[config.mk]
export PLATFORM = ihp-sg13g2
export DESIGN_NAME = uart_tx
export DESIGN_NICKNAME = d
export VERILOG_FILES = /design/src/rtl/uart_pkg.sv /design/src/rtl/uart_baud_gen.sv /design/src/rtl/uart_tx.sv
export SDC_FILE = /design/constraint.sdc
export NUM_CORES = 1
export LEC_CHECK = 0
export BUFFER_PORTS_ARGS = -buffer_cell sg13g2_buf_2
export CORE_AREA = 20 20 83 86
export CTS_BUF_LIST = sg13g2_buf_4
export DETAILED_ROUTE_END_ITERATION = 6
export DIE_AREA = 0 0 103 106
export PLACE_DENSITY = 0.74
export SYNTH_ARGS = -nofsm -noshare
export SYNTH_HDL_FRONTEND = slang
export SYNTH_HIERARCHICAL = 1
export SYNTH_SLANG_ARGS = --single-unit
[constraint.sdc]
create_clock -name clk -period 1.8 [get_ports clk]
set_input_delay 0.18 -clock clk [delete_from_list [all_inputs] [get_ports clk]]
set_output_delay 0.18 -clock clk [all_outputs]
set_load 0.01 [all_outputs]
[src/rtl/uart_pkg.sv]
// Items shared by the UART transmitter and receiver: FSM state encoding and
// default link timing parameters.
package uart_pkg;

  // Frame phases; the receiver walks the same four phases.
  typedef enum logic [1:0] {
    ST_IDLE  = 2'd0,
    ST_START = 2'd1,
    ST_DATA  = 2'd2,
    ST_STOP  = 2'd3
  } uart_state_e;

  // Default clk cycles per serial bit.
  localparam int UART_CLKS_PER_BIT_DEF = 16;

  // Default data bits per frame (8N1).
  localparam int UART_DATA_BITS_DEF = 8;

endpackage

[src/rtl/uart_baud_gen.sv]
// Bit-period timer. Counts 0..CLKS_PER_BIT-1 and pulses bit_done_o on the
// terminal count, then wraps to 0. While clr_i is high the counter is held at
// zero, so the first period after clr_i drops is a full CLKS_PER_BIT cycles.
module uart_baud_gen #(
  parameter int CLKS_PER_BIT = 16
) (
  input  logic clk,
  input  logic srst_i,
  input  logic clr_i,
  output logic bit_done_o
);

  localparam int CNT_W = (CLKS_PER_BIT > 1) ? $clog2(CLKS_PER_BIT) : 1;
  localparam logic [CNT_W-1:0] CNT_LAST = CNT_W'(CLKS_PER_BIT - 1);

  logic [CNT_W-1:0] cnt_q;
  logic [CNT_W-1:0] cnt_d;

  assign bit_done_o = !clr_i && (cnt_q == CNT_LAST);

  // Next count: hold at zero when cleared, wrap at terminal count, else increment.
  always_comb begin
    cnt_d = cnt_q;
    if (clr_i || bit_done_o) begin
      cnt_d = '0;
    end else begin
      cnt_d = cnt_q + CNT_W'(1);
    end
  end

  // Counter register with synchronous reset.
  always_ff @(posedge clk) begin
    if (srst_i) begin
      cnt_q <= '0;
    end else begin
      cnt_q <= cnt_d;
    end
  end

endmodule

[src/rtl/uart_tx.sv]
// 8N1-style serial transmitter. A word is taken over a valid/ready handshake
// and shifted out LSB first between a low start bit and a high stop bit.
// The line output is registered so the start bit begins on the accept edge.
module uart_tx
  import uart_pkg::*;
#(
  parameter int CLKS_PER_BIT = UART_CLKS_PER_BIT_DEF,
  parameter int DATA_BITS    = UART_DATA_BITS_DEF
) (
  input  logic                 clk,
  input  logic                 reset,
  input  logic [DATA_BITS-1:0] tx_data,
  input  logic                 tx_valid,
  output logic                 tx_ready,
  output logic                 tx,
  output logic                 busy
);

  localparam int IDX_W = $clog2(DATA_BITS);
  localparam logic [IDX_W-1:0] IDX_LAST = IDX_W'(DATA_BITS - 1);

  uart_state_e          state_q, state_d;
  logic [DATA_BITS-1:0] shreg_q, shreg_d;
  logic [IDX_W-1:0]     idx_q, idx_d;
  logic                 tx_q, tx_d;
  logic                 busy_q, busy_d;
  logic                 bit_done;
  logic                 accept;
  logic                 baud_clr;

  // Ready depends only on state and reset so a producer can never create a
  // combinational loop through tx_valid.
  assign tx_ready = (state_q == ST_IDLE) && !reset;
  assign accept   = tx_valid && tx_ready;
  // The bit timer is parked at zero while idle so the start bit gets a full period.
  assign baud_clr = (state_q == ST_IDLE);

  uart_baud_gen #(
    .CLKS_PER_BIT(CLKS_PER_BIT)
  ) u_baud (
    .clk       (clk),
    .srst_i    (reset),
    .clr_i     (baud_clr),
    .bit_done_o(bit_done)
  );

  // Next-state logic: frame sequencing, shift register, bit index and line value.
  always_comb begin
    state_d = state_q;
    shreg_d = shreg_q;
    idx_d   = idx_q;
    tx_d    = tx_q;
    busy_d  = busy_q;
    case (state_q)
      ST_IDLE: begin
        tx_d   = 1'b1;
        busy_d = 1'b0;
        if (accept) begin
          state_d = ST_START;
          shreg_d = tx_data;
          idx_d   = '0;
          tx_d    = 1'b0;
          busy_d  = 1'b1;
        end
      end
      ST_START: begin
        if (bit_done) begin
          state_d = ST_DATA;
          idx_d   = '0;
          tx_d    = shreg_q[0];
        end
      end
      ST_DATA: begin
        if (bit_done) begin
          if (idx_q == IDX_LAST) begin
            state_d = ST_STOP;
            tx_d    = 1'b1;
          end else begin
            // shreg_q[0] is on the line now; bit 1 becomes the new LSB.
            shreg_d = shreg_q >> 1;
            tx_d    = shreg_q[1];
            idx_d   = idx_q + IDX_W'(1);
          end
        end
      end
      ST_STOP: begin
        if (bit_done) begin
          state_d = ST_IDLE;
          busy_d  = 1'b0;
        end
      end
      default: begin
        state_d = ST_IDLE;
      end
    endcase
  end

  // State and datapath registers; reset aborts any frame and idles the line high.
  always_ff @(posedge clk) begin
    if (reset) begin
      state_q <= ST_IDLE;
      shreg_q <= '0;
      idx_q   <= '0;
      tx_q    <= 1'b1;
      busy_q  <= 1'b0;
    end else begin
      state_q <= state_d;
      shreg_q <= shreg_d;
      idx_q   <= idx_d;
      tx_q    <= tx_d;
      busy_q  <= busy_d;
    end
  end

  assign tx   = tx_q;
  assign busy = busy_q;

endmodule

==> results.sh <==
export IMPL_critPathLaunchType="flop"
export IMPL_switchingPower_uw=141.0
export IMPL_dieArea_sq_mm=0.01092
export IMPL_pre_cts_ws_ps=470.8
export IMPL_ys_types=29
export IMPL_path_class="flop to flop"
export IMPL_tap_cell_count=0
export IMPL_drt_metal2_wl_um=1790
export IMPL_skew_ps=3.906
export IMPL_path_cells="nor2_1 -> nor3_1 -> a21o_1 -> a21oi_2 -> nand2b_2 -> mux2_1"
export IMPL_drt_first_pass_iters=4
export IMPL_coreArea_sq_mm=0.003774
export IMPL_worstMarginPinSlew_ps=229.5
export IMPL_grt_pass1_wl_um=5155
export IMPL_vias=866
export IMPL_cp_data_required_time_ps=1870
export IMPL_max_stage_delay_ps=260
export IMPL_worstRegToRegCells=6
export IMPL_period_share_pct=75.97
export IMPL_io_buffers=13
export IMPL_r2r_start="state_q[0]$_SDFFE_PP0P_"
export IMPL_hold_path_class="input port to flop"
export IMPL_swShare_pct=15.96
export IMPL_cts_hold_buf=0
export IMPL_cts_buffer_depth=2
export IMPL_nets=168
export IMPL_worstPathArrival_ps=1440
export IMPL_drv_cap=0
export IMPL_synth_area_top_cells="dfrbpq_1 45%, mux2_1 13%, nor2b_1 4.8%"
export IMPL_routedWlPerCell_um=20.40
export IMPL_antenna_found_initial=0
export IMPL_drc=0
export IMPL_setup_tns_ps=0
export IMPL_finalWeightedCongestion=0.4952
export IMPL_yosys_warnings=4
export IMPL_ys_seq_area_share_pct=45.16
export IMPL_endpoint_kind="flop"
export IMPL_final_antenna_net_count=0
export IMPL_p_int_uw=742.4
export IMPL_wl_metal4_um=96
export IMPL_r2r_end="shreg_q[3]$_SDFFE_PP0P_"
export IMPL_max_freq_mhz=731.2
export IMPL_clock_latency_ps=190
export IMPL_maxSlewViolCount=0
export IMPL_hp_start="reset"
export IMPL_rsz0062_at_grt="no"
export IMPL_num_antenna_cells=0
export IMPL_run_status="finished clean"
export IMPL_hold_slack_ps=162.3
export IMPL_setup_slack_ps=432.5
export IMPL_start_util_pct=54.62
export IMPL_combPwrFrac_pct=9.1
export IMPL_clkPwrFrac_pct=22.7
export IMPL_synth_top_area_share_pct=45.16
export IMPL_synth_seq_cells=19
export IMPL_cts_setup_buffers=0
export IMPL_highest_layer="Metal4"
export IMPL_cts_tree="done"
export IMPL_drt_vias_per_instance=5.551
export IMPL_finalSetupViolCount=0
export IMPL_fillerInstances=198
export IMPL_rows=16
export IMPL_p_leak_uw=0.1010
export IMPL_critPathMaxFanout=8
export IMPL_peakVddDrop_v=0.003397
export IMPL_wl_metal3_um=1295
export IMPL_drive_gt1_share_pct=15.38
export IMPL_r2r_slack_ps=430
export IMPL_fanout_violations=0
export IMPL_htreeDepth=2
export IMPL_grt_usage_pct=4.499
export IMPL_hold_violations=0
export IMPL_root_buffer="buf_4"
export IMPL_routed_wirelength_um=3182
export IMPL_seq_power_share_pct=68.1
export IMPL_grt_pass1_vias=872
export IMPL_grt_max_degree=9
export IMPL_cts_resized=0
export IMPL_avgSynthCellArea_sq_um=17.18
export IMPL_p_per_area_mw_per_mm2=378.6
export IMPL_whs_path_depth=2
export IMPL_synthCells=120
export IMPL_dp_hpwl_um=2412
export IMPL_final_cell_mix="19 x dfrbpq_1, 19 x tiehi, 15 x mux2_1"
export IMPL_die_x_um=103
export IMPL_yosys_area_top_type="dfrbpq_1"
export IMPL_cts_sinks=19
export IMPL_critical_path_slowest_cell="dfrbpq_1"
export IMPL_grt_remaining_overflow=0
export IMPL_seq_area_sq_um=930.8
export IMPL_clk_pin_slew_worst_paths_ps=40
export IMPL_syn_area_sq_mm=0.002061
export IMPL_relSlewSlack_pct=90.85
export IMPL_ys_flop_type="dfrbpq_1"
export IMPL_multi_input_area_sq_um=996.1
export IMPL_die_height_um=106
export IMPL_drtIter0Drc=85
export IMPL_num_io_pins=14
export IMPL_min_to="idx_q[1]$_SDFFE_PP0P_"
export IMPL_cts_buffers_inserted=5
export IMPL_fin_crit_ps=1368
export IMPL_syn2layout_area_growth_pct=13.20
==> kinds of logic (layout without fill, tap and decap cells) <==
logic type / Yosys count / count (layout) / synth area share (%)
AND/OR/NAND/NOR: 52 / 52 / 23.86
flip-flops: 19 / 19 / 45.16
AO/OA/AOI/OAI: 17 / 17 / 8.447
multiplexers: 15 / 15 / 13.20
buffers and inverters: 11 / 30 / 5.810
XOR/XNOR: 4 / 4 / 2.817
other: 2 / 19 / 0.7043
==> cell type report <==
| type | count | share of cell area, % |
|---|---|---|
| multi-input cells | 88 | 42.69 |
| flip-flops and latches | 19 | 39.89 |
| repair buffers | 19 | 6.921 |
| tie cells | 19 | 5.910 |
| clock buffers | 5 | 3.110 |
| inverters | 5 | 1.244 |
| clock inverters | 1 | 0.2333 |
==> cell usage after synthesis (2+ instances only) <==
cell and instances:
mux2_1 15, o21ai_1 4, xnor2_1 3, nand2_1 2, nor3_1 8, nand3_1 4
nor4_1 2, tiehi 2, inv_1 4, nand2b_1 5, a21oi_1 7, or2_1 3
nor2_1 3, buf_4 2, dfrbpq_1 19, and2_1 8, nor2b_1 11, a22oi_1 2
a21o_1 3, buf_1 2, nor2b_2 2, buf_8 2
==> per-stage QoR <==
step           util (%)  cells  cell area, sq um  power (uW)
6_report          61.83    156              2333       883.5
5_1_grt           61.83    156              2333       916.2
4_1_cts           61.83    156              2333       889.9
3_5_place_dp      59.76    150              2255       688.7
3_3_place_gp      59.76    150              2255       685.4
2_1_floorplan         -    137              2185       671.9
==> power by group through the flow <==
stage | Combinational [uW] | Clock [uW] | Sequential [uW]
2_1_floorplan | 66.1 | 0 | 606
3_3_place_gp | 77.6 | 0 | 608
3_5_place_dp | 80.2 | 0 | 609
4_1_cts | 80.9 | 207 | 602
5_1_grt | 88.6 | 225 | 603
6_report | 80.8 | 201 | 602
==> registers in the layout, indices dropped and copies added (netlist names) <==
signal,cells
u_baud/cnt_q,4
state_q,2
busy,1
idx_q,3
tx,1
shreg_q,8
==> layer usage <==
layer   GRT usage (%)  vias to the layer above
Metal1              -                      476
Metal2          12.60                      372
Metal3          6.254                       18
Metal4         0.1379                        0
Metal5              0                        -
==> worst max-delay path by stage <==
stage	endpoint	startpoint	slack (ps)
final	shreg_q[3]$_SDFFE_PP0P_	state_q[0]$_SDFFE_PP0P_	430
after global routing	shreg_q[3]$_SDFFE_PP0P_	state_q[0]$_SDFFE_PP0P_	330
after CTS	shreg_q[3]$_SDFFE_PP0P_	state_q[0]$_SDFFE_PP0P_	440
after detailed placement	shreg_q[3]$_SDFFE_PP0P_	state_q[0]$_SDFFE_PP0P_	470
after global placement	shreg_q[4]$_SDFFE_PP0P_	state_q[0]$_SDFFE_PP0P_	540
after floorplan	shreg_q[0]$_SDFFE_PP0P_	state_q[1]$_SDFFE_PP0P_	510
==> critical path: cells and delay by family (launching register included) <==
family | cells | cell delay (ps)
DFF | 1 | 260
and+or+nand+nor | 3 | 590
muxes | 1 | 180
AOI/OAI and AO/OA | 2 | 220
Note: power is estimated with default switching activity, not from simulation.
